File: src/rtl/result_byte_serializer_pkg.sv
// Shared types and byte-count helpers for the result byte serializer.
// Header and data words are sent as whole bytes, MSB byte first.
package result_byte_serializer_pkg;

    typedef enum logic [1:0] {
        S_IDLE,
        S_SEND_HEAD,
        S_SEND_DATA,
        S_DONE
    } state_e;

    localparam int CNT_W = 3;

    function automatic int nbytes(input int bits);
        return (bits + 7) / 8;
    endfunction

    function automatic int nh_bytes(input int head_bits);
        return nbytes(head_bits);
    endfunction

    function automatic int nd_bytes(input int data_bits);
        return nbytes(data_bits);
    endfunction

endpackage

File: src/rtl/edge_detect_rise.sv
// Rising-edge detector against a registered copy of the input.
// The copy resets low, so a level already high at reset release fires once.
module edge_detect_rise (
    input  logic clk_i,
    input  logic rst_ni,
    input  logic en_i,
    input  logic sig_i,
    output logic rise_o
);

    logic sig_q;

    always_ff @(posedge clk_i or negedge rst_ni) begin
        if (!rst_ni) begin
            sig_q <= 1'b0;
        end else begin
            sig_q <= sig_i;
        end
    end

    assign rise_o = en_i & sig_i & ~sig_q;

endmodule

File: src/rtl/result_byte_serializer.sv
// Captures a header/result pair on a DATA_VALID rising edge and streams
// it out as a valid/ready byte frame; extra triggers mid-frame are dropped.
module result_byte_serializer
    import result_byte_serializer_pkg::*;
#(
    parameter int BITWIDTH_DATA = 16,
    parameter int BITWIDTH_HEAD = 26
) (
    input  logic                     CLK_SYS,
    input  logic                     RSTN,
    input  logic                     EN,
    input  logic [BITWIDTH_DATA-1:0] DATA_IN,
    input  logic [BITWIDTH_HEAD-1:0] DATA_HEAD,
    input  logic                     DATA_VALID,
    input  logic                     TX_READY,
    output logic [7:0]               TX_DATA,
    output logic                     TX_VALID,
    output logic                     BUSY,
    output logic                     FRAME_DONE,
    output logic                     OVERFLOW
);

    localparam int NH = nh_bytes(BITWIDTH_HEAD);
    localparam int ND = nd_bytes(BITWIDTH_DATA);
    localparam int HW = NH * 8;
    localparam int DW = ND * 8;
    localparam logic [CNT_W-1:0] NH_LAST = CNT_W'(NH - 1);
    localparam logic [CNT_W-1:0] ND_LAST = CNT_W'(ND - 1);

    state_e           state_q;
    logic [HW-1:0]    head_q;
    logic [DW-1:0]    data_q;
    logic [CNT_W-1:0] cnt_q;
    logic [7:0]       tx_data_q;
    logic             tx_valid_q;
    logic             busy_q;
    logic             done_q;
    logic             ovf_q;

    logic          trig;
    logic          xfer;
    logic [HW-1:0] head_ext;
    logic [DW-1:0] data_ext;

    assign head_ext = HW'(DATA_HEAD);
    assign data_ext = DW'(DATA_IN);
    assign xfer     = tx_valid_q & TX_READY;

    edge_detect_rise u_edge (
        .clk_i  (CLK_SYS),
        .rst_ni (RSTN),
        .en_i   (EN),
        .sig_i  (DATA_VALID),
        .rise_o (trig)
    );

    // head_q/data_q shift left as bytes go out; the top byte is next.
    always_ff @(posedge CLK_SYS or negedge RSTN) begin
        if (!RSTN) begin
            state_q    <= S_IDLE;
            head_q     <= '0;
            data_q     <= '0;
            cnt_q      <= '0;
            tx_data_q  <= 8'h00;
            tx_valid_q <= 1'b0;
            busy_q     <= 1'b0;
            done_q     <= 1'b0;
            ovf_q      <= 1'b0;
        end else if (!EN) begin
            state_q    <= S_IDLE;
            cnt_q      <= '0;
            tx_valid_q <= 1'b0;
            busy_q     <= 1'b0;
            done_q     <= 1'b0;
            ovf_q      <= 1'b0;
        end else begin
            done_q <= 1'b0;
            if (trig && state_q != S_IDLE) begin
                ovf_q <= 1'b1;
            end
            unique case (state_q)
                S_IDLE: begin
                    if (trig) begin
                        state_q    <= S_SEND_HEAD;
                        head_q     <= head_ext << 8;
                        data_q     <= data_ext;
                        tx_data_q  <= head_ext[HW-1 -: 8];
                        tx_valid_q <= 1'b1;
                        busy_q     <= 1'b1;
                        cnt_q      <= '0;
                    end
                end
                S_SEND_HEAD: begin
                    if (xfer) begin
                        if (cnt_q == NH_LAST) begin
                            state_q   <= S_SEND_DATA;
                            cnt_q     <= '0;
                            tx_data_q <= data_q[DW-1 -: 8];
                            data_q    <= data_q << 8;
                        end else begin
                            cnt_q     <= cnt_q + 1'b1;
                            tx_data_q <= head_q[HW-1 -: 8];
                            head_q    <= head_q << 8;
                        end
                    end
                end
                S_SEND_DATA: begin
                    if (xfer) begin
                        if (cnt_q == ND_LAST) begin
                            state_q    <= S_DONE;
                            cnt_q      <= '0;
                            tx_valid_q <= 1'b0;
                            done_q     <= 1'b1;
                        end else begin
                            cnt_q     <= cnt_q + 1'b1;
                            tx_data_q <= data_q[DW-1 -: 8];
                            data_q    <= data_q << 8;
                        end
                    end
                end
                S_DONE: begin
                    state_q <= S_IDLE;
                    busy_q  <= 1'b0;
                end
                default: begin
                    state_q <= S_IDLE;
                end
            endcase
        end
    end

    assign TX_DATA    = tx_data_q;
    assign TX_VALID   = tx_valid_q;
    assign BUSY       = busy_q;
    assign FRAME_DONE = done_q;
    assign OVERFLOW   = ovf_q;

endmodule

File: config.mk
export PLATFORM = asap7
export DESIGN_NAME = result_byte_serializer
export DESIGN_NICKNAME = d
export VERILOG_FILES = /design/src/rtl/result_byte_serializer_pkg.sv /design/src/rtl/edge_detect_rise.sv /design/src/rtl/result_byte_serializer.sv
export SDC_FILE = /design/constraint.sdc
export NUM_CORES = 1
export LEC_CHECK = 0
export ABC_AREA = 1
export BUFFER_PORTS_ARGS = -buffer_cell BUFx2_ASAP7_75t_R
export CORE_MARGIN = 2
export CORE_UTILIZATION = 41
export CORNER = BC
export DETAILED_ROUTE_END_ITERATION = 8
export PLACE_DENSITY = 0.65
export SETUP_SLACK_MARGIN = 40.0
export SLEW_MARGIN = 20
export SYNTH_ARGS = -nofsm -noshare
export SYNTH_HDL_FRONTEND = slang
export SYNTH_SLANG_ARGS = --single-unit
File: constraint.sdc
# times in ps, capacitances in fF
create_clock -name CLK_SYS -period 421 [get_ports CLK_SYS]
set_input_delay 21.05 -clock CLK_SYS [delete_from_list [all_inputs] [get_ports CLK_SYS]]
set_output_delay 21.05 -clock CLK_SYS [all_outputs]
set_load 0.5 [all_outputs]
* Word-level counts from Yosys, hierarchy flattened
Index checks and enable logic that the tools add are counted.
Storage, ports and cells: register bits 66, bits of input ports 47, word-level logic and storage cells 90
Operators by class: $add $sub $neg 1, equal/unequal tests 20, muxes and demuxes 43, bitwise operators 4, reductions and logical operators 12
Operators with widths (count):
- two-way mux 32 bit | 3
- two-way mux 16 bit | 5
- one-hot mux 32 bit (2 select lines) | 1
- one-hot mux 16 bit (3 select lines) | 1
- two-way mux 8 bit | 5
- one-hot mux 8 bit (3 select lines) | 1
- two-way mux 3 bit | 6
- inequality test 3 bit, second input constant | 5
- two-way mux 2 bit | 6
- inequality test 2 bit, second input constant | 6
- two-way mux 1 bit | 11
- AND reduction 5 bit | 2
- one-hot mux 3 bit (3 select lines) | 1
- one-hot mux 2 bit (4 select lines) | 1
- AND reduction 4 bit | 2
- AND reduction 7 bit | 1
- inequality test 3 x 1 -> 1 bit, second input constant | 2
- AND reduction 6 bit | 1
- == test 2 bit, second input constant | 2
- inequality test 4 x 1 -> 1 bit, second input constant | 1
- one-hot mux 1 bit (2 select lines) | 2
- nonzero test 2 bit | 2
- adder 3 x 1 -> 3 bit, second input constant | 1
- bitwise AND 1 bit | 3
- 9 further kinds | 9

* Depth between registers and ports, before layout
Gate-level depths: netlist of run 1.
depth after elaboration 5, depth in mapped cells 9, mapped depth without buffers 8

* Hierarchy
A second synthesis of run 1 with hierarchy kept.
Unflattened totals: cell total of the unflattened synthesis 375, area, all modules 54.529 sq um
Modules (own cells, without submodules):
- result_byte_serializer | instances 1, cells each 370, area an instance 53.771 sq um, seq. area each 21.608 sq um
- edge_detect_rise | instances 1, cells each 5, area an instance 0.758 sq um, seq. area each 0.379 sq um

* Least setup slack after synthesis of run 1
Ideal clock, no wire load.
kind reg2reg, start reg cnt_q[1], end reg tx_data_q[4], in the netlist TX_DATA[4], setup time 15.1 ps, arrival time 184.8 ps, required time 405.9 ps, setup slack 221.0 ps, cell stages (with the launch flop) 8, path buffers 1, cells stage by stage DFFASRHQNx1 > NOR2x1 > NAND2x1 > NAND2x2 > INVx2 > BUFx2 > AOI22x1 > OAI21x1
Between the ends: cells in the longest elaborated chain, start to end 4, elaborated cells on any way between the ends 7
RTL lines:
- from (decl) | RTL line result_byte_serializer.sv:33 | logic [CNT_W-1:0] cnt_q;
- from (signal assigned) | RTL line result_byte_serializer.sv:101 | cnt_q <= cnt_q + 1'b1;
- from (signal assigned) | RTL line result_byte_serializer.sv:115 | cnt_q <= cnt_q + 1'b1;
- == test 3 x 2 -> 1 bit | RTL line result_byte_serializer.sv:95 | if (cnt_q == NH_LAST) begin
- two-way mux 8 bit | RTL line result_byte_serializer.sv:95
- two-way mux 8 bit | RTL line result_byte_serializer.sv:94 | if (xfer) begin
- one-hot mux 8 bit (3 select lines) | RTL line result_byte_serializer.sv:81 | unique case (state_q)
- to (signal assigned) | RTL line result_byte_serializer.sv:87 | tx_data_q <= head_ext[HW-1 -: 8];
- to (signal assigned) | RTL line result_byte_serializer.sv:98 | tx_data_q <= data_q[DW-1 -: 8];
- to (signal assigned) | RTL line result_byte_serializer.sv:102 | tx_data_q <= head_q[HW-1 -: 8];
- to (decl) | RTL line result_byte_serializer.sv:34 | logic [7:0] tx_data_q;
Parallel ways exist; a longest one is shown, timed or not. The select of a mux whose other input is x is not followed. A chain may end at the register's enable or synchronous reset.

* Final worst setup path of run 1
start reg state_q[1], end reg data_q[11]
Between the ends: cells in the longest elaborated chain, start to end 3, elaborated cells on any way between the ends 11
RTL lines:
- from (decl) | RTL line result_byte_serializer.sv:30 | state_e state_q;
- from (signal assigned) | RTL line result_byte_serializer.sv:60 | state_q <= S_IDLE;
- from (signal assigned) | RTL line result_byte_serializer.sv:70 | state_q <= S_IDLE;
- from (signal assigned) | RTL line result_byte_serializer.sv:84 | state_q <= S_SEND_HEAD;
- == test 2 bit (tied with other cells) | RTL line result_byte_serializer.sv:81
- inequality test 2 bit (no line) or nonzero test 3 bit (tied branches)
- AND reduction 7 bit (no line)
- to (signal assigned) | RTL line result_byte_serializer.sv:86 | data_q <= data_ext;
- to (signal assigned) | RTL line result_byte_serializer.sv:99 | data_q <= data_q << 8;
- to (signal assigned) | RTL line result_byte_serializer.sv:117 | data_q <= data_q << 8;
- to (decl) | RTL line result_byte_serializer.sv:32 | logic [DW-1:0] data_q;
Parallel ways exist; a longest one is shown, timed or not.

==> results of run 1 <==
[power by group]
group / leakage, nW / switching [W] / total, W / internal [W]
combinational: 23.9 / 0.000454 / 0.000691 / 0.000236
clock: 1.43 / 0.0000753 / 0.000176 / 0.000100
sequential: 6.40 / 0.0000546 / 0.000352 / 0.000297
[worst min path at each step]
stage,cells past startpoint,startpoint,to
global placement,1,DATA_VALID,u_edge.sig_q$_DFF_PN0_
CTS,5,DATA_HEAD[24],TX_DATA[0]$_DFFE_PN0P_
global route,4,DATA_IN[1],data_q[1]$_DFFE_PN0P_
finish,5,DATA_HEAD[24],TX_DATA[0]$_DFFE_PN0P_
floorplan,0,RSTN,BUSY$_DFFE_PN0P_
detailed placement,1,DATA_VALID,u_edge.sig_q$_DFF_PN0_
[metrics by stage]
step	total power [W]	hold WS [ps]	setup WS, ps	cell area (um2)	std cells
final	0.00122	1.90	141	65.9	605
after global routing	0.00127	1.40	129	65.9	605
after CTS	0.00123	1.32	142	65.9	605
after detailed placement	0.00105	23.7	146	63.7	585
after global placement	0.00104	23.6	148	63.7	585
after floorplan	0.00101	4.15	221	59.0	465
[logic make-up (layout without fill, tap and decap cells)]
logic type / after synthesis / in the layout / synth area share [%]
AND/OR/NAND/NOR: 179 / 179 / 34.8
AO/OA/AOI/OAI: 94 / 94 / 17.8
buffers and inverters: 74 / 130 / 7.85
flip-flops: 58 / 58 / 38.9
XOR/XNOR: 2 / 2 / 0.568
other: 1 / 58 / 0.0775
[placed cells by master (no fill, tap or decap)]
cell | synthesis | final
OAI21x1 | 40 | 40
AOI21x1 | 7 | 7
NOR3x1 | 1 | 1
NAND3x1 | 43 | 43
AND2x2 | 19 | 19
NOR2x2 | 2 | 2
INVx2 | 5 | 5
BUFx6f | 4 | 1
NAND2x2 | 11 | 11
AO21x1 | 39 | 39
DFFASRHQNx1 | 58 | 58
INVx3 | 0 | 1
BUFx2 | 14 | 64
NOR2x1 | 26 | 26
AND3x1 | 1 | 1
BUFx4 | 0 | 9
AND4x1 | 1 | 1
XOR2x2 | 1 | 1
AO22x1 | 1 | 1
BUFx3 | 7 | 2
NAND2x1 | 73 | 73
XNOR2x2 | 1 | 1
INVx1 | 44 | 44
BUFx8 | 0 | 4
OR2x2 | 2 | 2
AOI22x1 | 7 | 7
TIEHIx1 | 1 | 58
[final cells by class]
type	count	area, um2
fill	711	66.4
multi-input combinational	275	30.0
sequential	58	22.0
timing repair buffer	65	4.84
tie	58	2.54
tap	84	2.45
inverter	49	2.22
clock buffer	15	1.76
clock inverter	1	0.0729
[worst register-to-register path: stages, from the launching register on]
cell and delay (ps):
DFFASRHQNx1 74, XNOR2x2 70, NOR2x2 20, NOR2x2 11, NAND2x2 52, OAI21x1 27
NAND2x2 13
[sequential cells by signal, summed over array words and instances (netlist names)]
| register | cells |
|---|---|
| data_q | 16 |
| TX_DATA | 8 |
| u_edge.sig_q | 1 |
| OVERFLOW | 1 |
| FRAME_DONE | 1 |
| cnt_q | 3 |
| state_q | 2 |
| TX_VALID | 1 |
| BUSY | 1 |
| head_q | 24 |
[metal layers]
metal | up-vias | wire, um | track usage [%]
M1 | 1459 | - | -
M2 | 1959 | 412 | 11.5
M3 | 148 | 448 | 9.11
M4 | 37 | 103 | 2.83
M5 | 0 | 44 | 1.92
M6 | 0 | 0 | 0
M7 | - | 0 | 0
==> metrics.md, run 1 <==
| Metric | Value |
|---|---|
| Port bufs | 58 |
| Initial Util | between 40 and 50% |
| Setup crit start kind | register |
| Max Clk Rate | approximately 3600 MHz |
| Routed wire per std cell | 1.67 um |
| TNS Setup | 0 ps |
| Distinct cells, synth | 24 |
| CP bufs+invs | 0 |
| DR vias/cell | 5.96 |
| Crit-path cells | XNOR2x2 -> NOR2x2 -> NOR2x2 -> NAND2x2 -> OAI21x1 -> NAND2x2 |
| Pins Over Slew Limit | 0 |
| RSZ-0062 raised after global routing | no |
| WP data arrival | about 310 ps |
| Clk slew on worst S/H paths | 15 ps |
| Worst path top cell family by delay | simple AND/OR/NAND/NOR gates |
| Chip Width | around 16 um |
| Clock Latency Late Sink | 46 ps |
| R2r startpoint | state_q[1]$_DFFE_PN0P_ |
| Detailed-route DRC error count | 0 |
| Seq/Total Area, Yosys | 38.9% |
| Iter 0 DRT Violations | between 50 and 60 |
| Most instantiated library cell after synthesis | NAND2x1 |
| CP max FO | 28 |
| Reg2Reg Depth | 6 |
| CTS H-Tree Depth | 3 |
| Final GP Congestion | about 0.54 |
| N_diodes | 0 |
| Clock Path Buffers | 2 |
| Area leader, netlist | DFFASRHQNx1 |
| Static Leak | about 32 nW |
| P&R area growth vs syn | 16.7% |
| Final setup viols | 0 |
| Max VDD drop | 0.00480 V |
| Share of cells above drive strength 1 | 23.4% |
| # hold bufs at CTS | 4 |
| Die area | 248 um2 |
| End of the critical path | data_q[11]$_DFFE_PN0P_ |
| Final nets | 563 |
| Ys flop type | DFFASRHQNx1 |
| First-pass DRT Iterations | 4 |
| Slowest stage cell, crit path | DFFASRHQNx1 |
| Post-CTS Setup Inserts | 0 |
| Largest net degree at the start of global routing | 59 |
| Critical path type | register to register |
| Post-Route WL | 1.01 mm |
| Max Clock Skew | 2.69 ps |
| Cells after synthesis | 408 |
| CP peak stage delay | 74 ps |
| FF-to-FF End | data_q[11]$_DFFE_PN0P_ |
| Ys async rst share | between 90% and 100% |
| Top-area cell type share of the netlist area | 38.9% |
| CTS resizes | 0 |
| IO Pins | between 50 and 60 |
| Critical path required time | 453 ps |
| P per Cell Area | 18,500 nW/um2 |
| Core area | 132 um2 |
| FF-to-FF setup slack | 141 ps |
| Cell area after synthesis | between 50 and 60 um2 |
| Routed Antenna Nets | 0 |
| Crit path time final | 280 ps |
| Period utilisation layout | 66.5% |
| Top post-synthesis cells by area | DFFASRHQNx1 (39%), NAND3x1 (12%), NAND2x1 (11%), OAI21x1 (8.3%), AO21x1 (6.0%) |
| Min-Delay Path Class | input port to register |
| Top post-synthesis cells by count | NAND2x1 (73), DFFASRHQNx1 (58), INVx1 (44) |
| Worst setup EP type | register |
| GRT Overall Usage | approximately 5% |
| Clk sinks | 58 |
| Via count | between 3,000 and 4,000 |
| Row cnt | 42 |
| Root Driver | BUFx4 |
| Remaining global-route overflow | 0 |
| Normalized max-slew margin | 37.9% |
| TritonCTS clock tree | done |
| Global-route wire length before repair | 1.65 mm |
| Detailed placement HPWL | 725 um |
| Syn Area/Cell | 0.138 um2 |
| Final core utilization | 49.8% |
| Least-Margin Pin Slew | 199 ps |
| Final Hold Vio Count | 0 |
| Cell count along the critical path | 6 |
| Status | completed |
| Vias in the first global route | 3,385 |
| Max-Cap Viols | 0 |
| Synth Register Bits | slightly below 60 |
| DIE HEIGHT | 15.7 um |
| Yosys warns | 1 |
| Total CTS buffers | 9 |
| Crit path from | state_q[1]$_DFFE_PN0P_ |
Power figures use the tool's default switching activity.
==> run 2, diff against run 1 <==
- PLACE_DENSITY: 0.65 -> 0.67
- clock period: 421 -> 240 ps (I/O delays scaled with it)
==> metrics.md, run 2 (synthesis gave the netlist of run 1 again) <==
| Metric | Value |
|---|---|
| GRT busiest layer | M2 |
| Max reg flops | 24 (unchanged) |
| Detailed placement HPWL | 760 um (+4.7%) |
| Share of cells above drive strength 1 | 32.7% (+9.3 points) |
| GRT Overall Usage | 5.36% (+0.21 points) |
| Internal power | 0.00121 W (+90%) |
| Reg power frac | 26.5% (-2.4 points) |
| Global-route wire length before repair | 1.74 mm (+5.5%) |
| Final GP Congestion | 0.527 (-2.0%) |
| Period utilisation layout | 81.6% (+15 points) |
| Setup crit start kind | register |
| Port bufs | 58 (unchanged) |
| Power, Total | 0.00226 W (+86%) |
| Setup ws final | 44.1 ps (-96.9 ps) |
| N_diodes | 0 (unchanged) |
| Max-Cap Viols | 0 (unchanged) |
| Max Clk Rate | 5100 MHz (+43%) |
| Commonest non-fill, non-tap cell in the layout | BUFx2 |
| Commonest non-fill, non-tap cells in the layout | BUFx2 (109), NAND2x1 (71), DFFASRHQNx1 (58), TIEHIx1 (58) |
| Clock Latency Late Sink | 46 ps (about the same) |
| Least-Margin Pin Slew | 139 ps (-60.1 ps) |
| Switching part of the total | 46.7% (-1.2 points) |
| M2 usage | 12.0% (+0.48 points) |
| Largest net degree at the start of global routing | 42 (-29%) |
| Critical path required time | 281 ps (-172 ps) |
| Crit path from | state_q[0]$_DFFE_PN0P_ |
| M3 Use GR | 9.81% (+0.70 points) |
| Final Hold Vio Count | 0 (unchanged) |
| Total CTS buffers | 9 (unchanged) |
| Static Leak | 36.6 nW (+15%) |
| Initial Util | 42.7% (unchanged) |
| Detailed-route DRC error count | 0 (unchanged) |
| Routed wire per std cell | 1.56 um (-6.5%) |
| Register Area | 22.0 um2 (unchanged) |
| Routed Antenna Nets | 0 (unchanged) |
| Comb pwr share | 60.0% (+3.3 points) |
| Post-Route WL | 1.05 mm (+3.7%) |
| Max VDD drop | 0.00710 V (+48%) |
| FF-to-FF setup slack | 44 ps (-97 ps) |
| Max Clock Skew | 3.23 ps (+0.540 ps) |
| Power share of the clock group | 13.5% (-0.9 points) |
| P per Cell Area | 31,600 nW/um2 (+71%) |
| Crit path time final | 196 ps (-84.1 ps) |
| IO Pins | 59 (unchanged) |
| CP max FO | 20 (-29%) |
| NetSw | 0.00106 W (+81%) |
| Remaining global-route overflow | 0 (unchanged) |
| R2r startpoint | state_q[0]$_DFFE_PN0P_ |
| Clock Path Buffers | 2 (unchanged) |
| TritonCTS clock tree | done |
| Reg with most FFs | head_q |
| Worst setup EP type | register |
| RSZ-0062 raised after global routing | yes |
| DR vias/cell | 5.71 (-4.1%) |
| Multi-input logic area | 30.1 um2 (+0.44%) |
| WP data arrival | 237 ps (-75 ps) |
| FF-to-FF End | data_q[7]$_DFFE_PN0P_ |
| Die area | 248 um2 (unchanged) |
| Normalized max-slew margin | 56.7% (+19 points) |
| HP Start | DATA_VALID |
| M2 wire length | 427 um (+3.6%) |
| Chip Width | 15.7 um (unchanged) |
| Root Driver | BUFx4 |
| Placed Area | 65.3 um2 (+2.5%) |
| Pre-CTS WS | 22.2 ps (-123 ps) |
| Reg2Reg Depth | 8 (+2) |
| Iter 0 DRT Violations | 104 (+76%) |
| Clk slew on worst S/H paths | 14 ps (about the same) |
| Critical path type | register to register |
| DR WL M4 | 86 um (-17%) |
| Final core utilization | 54.2% (+4.4 points) |
| Row cnt | 42 (unchanged) |
| TNS Setup | 0 ps (unchanged) |
| Fill count | 685 (-3.7%) |
| Core area | 132 um2 (unchanged) |
| First-pass DRT Iterations | 3 (-1) |
| Final nets | 629 (+12%) |
| Final setup viols | 0 (unchanged) |
| Grt M4 use | 2.23% (-0.61 points) |
| Status | completed |
| Pins Over Slew Limit | 0 (unchanged) |
| CTS H-Tree Depth | 3 (unchanged) |
| P&R area growth vs syn | 26.9% |
| Clk sinks | 58 (unchanged) |
| Min-Delay Path Class | input port to register |
| Via count | 3,833 (+6.4%) |
| DR WL M3 | 479 um (+6.9%) |
| Design area | 71.7 um2 (+8.8%) |
| Vias in the first global route | 3,673 (+8.5%) |
| End of the critical path | data_q[7]$_DFFE_PN0P_ |
| DIE HEIGHT | 15.7 um (unchanged) |
[run 2: how the worst min path moves through the flow]
stage / to / depth (start not counted) / slack, ps
floorplan: BUSY$_DFFE_PN0P_ / 0 / -5
global placement: u_edge.sig_q$_DFF_PN0_ / 1 / 15
detailed placement: u_edge.sig_q$_DFF_PN0_ / 1 / 15
CTS: data_q[14]$_DFFE_PN0P_ / 5 / 0.0005
global route: u_edge.sig_q$_DFF_PN0_ / 4 / 0.1
finish: u_edge.sig_q$_DFF_PN0_ / 4 / 2
[run 2: repair_timing]
item	in CTS	in global routing
pin swaps	1	0
endpoints found under the hold margin	83	2
hold buffers	46	2
gates resized for setup	3	8
setup buffers	5	3
endpoints found under the setup margin	50	41
[run 2: per-stage QoR]
step                std cells  hold slack (ps)
floorplan                 465            -4.90
global placement          599             14.6
detailed placement        599             14.6
CTS                       666         0.000507
global route              671            0.124
finish                    671             1.84
[run 2: final cells by class]
| cell class | count | share of cell area (%) |
|---|---|---|
| multi-input cells | 275 | 42.0 |
| flip-flops and latches | 58 | 30.7 |
| repair buffers | 131 | 14.7 |
| tie cells | 58 | 3.54 |
| well taps | 84 | 3.42 |
| inverters | 49 | 3.13 |
| clock buffers | 15 | 2.40 |
| clock inverters | 1 | 0.102 |
[run 2: power groups by stage]
stage	Clock [W]	Combinational (W)	Sequential, W
finish	0.000305	0.00136	0.000601
global route	0.000322	0.00143	0.000610
CTS	0.000308	0.00134	0.000603
detailed placement	0	0.00129	0.000621
global placement	0	0.00128	0.000618
floorplan	0	0.00117	0.000600
[run 2: metal layers]
| layer | share of wire (%) | vias to the layer above |
|---|---|---|
| M5 | 5.1 | 0 |
| M7 | 0 | - |
| M6 | 0 | 0 |
| M2 | 41 | 2063 |
| M1 | - | 1591 |
| M4 | 8.2 | 34 |
| M3 | 46 | 145 |
[run 2: critical path, cell delays in order (launching register included)]
cell and delay [ps]:
DFFASRHQNx1 52, BUFx3 22, XOR2x2 28, NAND2x1 8, NAND2x1 10, NOR2x1 11
BUFx10 22, NAND3x1 22, NAND2x2 7
==> run 3, diff against run 2 <==
- PLACE_DENSITY: 0.67 -> 0.65
- clock period: 240 -> 183 ps (I/O delays scaled with it)
==> metrics.md, run 3 (synthesis gave the netlist of run 1 again) <==
| Metric | Value |
|---|---|
| Power share of the clock group | 11.5% (-2.0 points) |
| CP max FO | 8 (-60%) |
| Reg with most FFs | head_q |
| Via count | 4,239 (+11%) |
| Routed Antenna Nets | 0 (unchanged) |
| TNS Setup | -21.8 ps (-21.8 ps) |
| DR vias/cell | 5.81 (+1.8%) |
| Max Clk Rate | 5380 MHz (+5.3%) |
| Max VDD drop | 0.0121 V (+70%) |
| Total CTS buffers | 9 (unchanged) |
| Switching part of the total | 44.9% (-1.8 points) |
| P per Cell Area | 43,800 nW/um2 (+39%) |
| Clk sinks | 58 (unchanged) |
| Die area | 248 um2 (unchanged) |
| Detailed placement HPWL | 859 um (+13%) |
| Vias in the first global route | 4,042 (+10%) |
| Clk slew on worst S/H paths | 15 ps (about the same) |
| N_diodes | 0 (unchanged) |
| Placed Area | 70.4 um2 (+7.8%) |
| Row cnt | 42 (unchanged) |
| Register Area | 22.0 um2 (unchanged) |
| M2 wire length | 409 um (-4.2%) |
| Global-route wire length before repair | 1.90 mm (+9.5%) |
| Reg power frac | 22.2% (-4.3 points) |
| Setup crit start kind | register |
| Commonest non-fill, non-tap cells in the layout | BUFx2 (113), NAND2x1 (59), DFFASRHQNx1 (58), TIEHIx1 (58), INVx1 (44) |
| Initial Util | 42.7% (unchanged) |
| Finished Layout Cells | 729 (+8.6%) |
| Share of cells above drive strength 1 | 43.3% (+11 points) |
| Clock Latency Late Sink | 45 ps (about the same) |
| Root Driver | BUFx4 |
| Internal power | 0.00195 W (+62%) |
| NetSw | 0.00159 W (+50%) |
| Comb pwr share | 66.2% (+6.2 points) |
| Static Leak | 46.1 nW (+26%) |
| DIE HEIGHT | 15.7 um (unchanged) |
| Pre-CTS WS | -3.35 ps (-25.5 ps) |
| Worst setup EP type | register |
| Commonest non-fill, non-tap cell in the layout | BUFx2 |
| Crit-path cells | BUFx3 -> XNOR2x2 -> NOR2x2 -> NOR2x2 -> NAND2x2 -> BUFx6f -> OAI21x1 -> NAND2x2 |
| Final nets | 688 (+9.4%) |
| Worst path top cell family by delay | simple AND/OR/NAND/NOR gates |
| Largest net degree at the start of global routing | 39 (-7.1%) |
| Core area | 132 um2 (unchanged) |
| Final GP Congestion | 0.522 (-0.89%) |
| Final Hold Vio Count | 0 (unchanged) |
| Max Clock Skew | 2.36 ps (-0.874 ps) |
| Slowest stage cell, crit path | DFFASRHQNx1 |
| Iter 0 DRT Violations | 101 (-2.9%) |
| Setup ws final | -3.02 ps (-47.1 ps) |
| First-pass DRT Iterations | 3 (unchanged) |
| Routed wire per std cell | 1.60 um (+2.8%) |
| WP data arrival | 218 ps (-19 ps) |
| Critical path required time | 215 ps (-66 ps) |
| CP bufs+invs | 2 (unchanged) |
| CP peak stage delay | 43 ps (-9 ps) |
| Pins Over Slew Limit | 0 (unchanged) |
| Failing checks | setup timing |
| P&R area growth vs syn | 43.4% |
| Post-Route WL | 1.17 mm (+12%) |
| Multi-input logic area | 32.8 um2 (+8.8%) |
| Least-Margin Pin Slew | 101 ps (-37.2 ps) |
| RSZ-0062 raised after global routing | yes |
| IO Pins | 59 (unchanged) |
| Status | finished, violations left |
| Port bufs | 58 (unchanged) |
| Period utilisation layout | 102% (+20 points) |
| GRT Overall Usage | 5.95% (+0.60 points) |
| Final setup viols | 14 (+14) |
| Max reg flops | 24 (unchanged) |
| Min-Delay Path Class | input port to register |
| DR WL M3 | 596 um (+24%) |
| Crit path time final | 186 ps (-9.92 ps) |
| Normalized max-slew margin | 68.3% (+12 points) |
| DR WL M4 | 83 um (-3.5%) |
| TritonCTS clock tree | done |
| Clock Path Buffers | 2 (unchanged) |
| Critical path type | register to register |
| Fill count | 670 (-2.2%) |
| Detailed-route DRC error count | 0 (unchanged) |
| Design area | 80.9 um2 (+13%) |
| Placed Cells | 634 (+5.8%) |
| Remaining global-route overflow | 0 (unchanged) |
| CTS H-Tree Depth | 3 (unchanged) |
| Max-Cap Viols | 0 (unchanged) |
| Chip Width | 15.7 um (unchanged) |
| Tightest hold margin | 2.93 ps (+1.09 ps) |
[run 3: routing by layer]
layer  part of all wire [%]  up-vias  GRT usage, %
M7                        0        -             0
M5                      6.8        0          3.04
M3                       51      167          11.9
M2                       35     2325          12.2
M6                        0        0             0
M1                        -     1697             -
M4                      7.1       50          1.97
[run 3: worst reg2reg max path: stages, from the launching register on]
cell and delay [ps]:
DFFASRHQNx1 43, BUFx3 19, XNOR2x2 30, NOR2x2 10
NOR2x2 10, NAND2x2 18, BUFx6f 21, OAI21x1 14
NAND2x2 9
[run 3: timing repair]
action | in CTS | in global routing
cloned | 3 | 2
pin swaps | 23 | 19
setup buffers | 13 | 9
endpoints found under the setup margin | 56 | 57
gates resized for setup | 31 | 21
hold buffers | 53 | 0
endpoints found under the hold margin | 65 | 0
[run 3: power groups by stage]
stage	Combinational (W)	Clock, W	Sequential, W
after CTS	0.00224	0.000414	0.000790
after global placement	0.00199	0	0.000801
after floorplan	0.00170	0	0.000786
after detailed placement	0.00200	0	0.000805
final	0.00235	0.000409	0.000788
after global routing	0.00245	0.000432	0.000797
[run 3: final timing paths]
check                                          to  cells after the start                    from  slack, ps
hold / removal             TX_DATA[1]$_DFFE_PN0P_                      6           DATA_HEAD[25]          3
min in group asynchronous   data_q[6]$_DFFE_PN0P_                      5                    RSTN          5
setup reg to reg           data_q[12]$_DFFE_PN0P_                      8  state_q[1]$_DFFE_PN0P_         -3
max in group asynchronous  head_q[18]$_DFFE_PN0P_                      5                    RSTN        141
hold reg to reg            data_q[10]$_DFFE_PN0P_                      3  data_q[10]$_DFFE_PN0P_         47
setup / recovery           data_q[12]$_DFFE_PN0P_                      8  state_q[1]$_DFFE_PN0P_         -3
[run 3: area by class of cell]
cell class | instances | area share (%)
Multi-Input combinational cell | 275 | 40.5
Tap cell | 84 | 3.03
Clock buffer | 14 | 2.16
Timing Repair Buffer | 190 | 21.1
Inverter | 49 | 2.79
Tie cell | 58 | 3.13
Clock inverter | 1 | 0.0901
Sequential cell | 58 | 27.2
[run 3: metrics by stage]
step	power [W]	util [%]
after detailed placement	0.00281	53.2
after CTS	0.00345	59.8
after floorplan	0.00249	-
final	0.00354	61.2
after global placement	0.00279	53.2
after global routing	0.00368	61.2
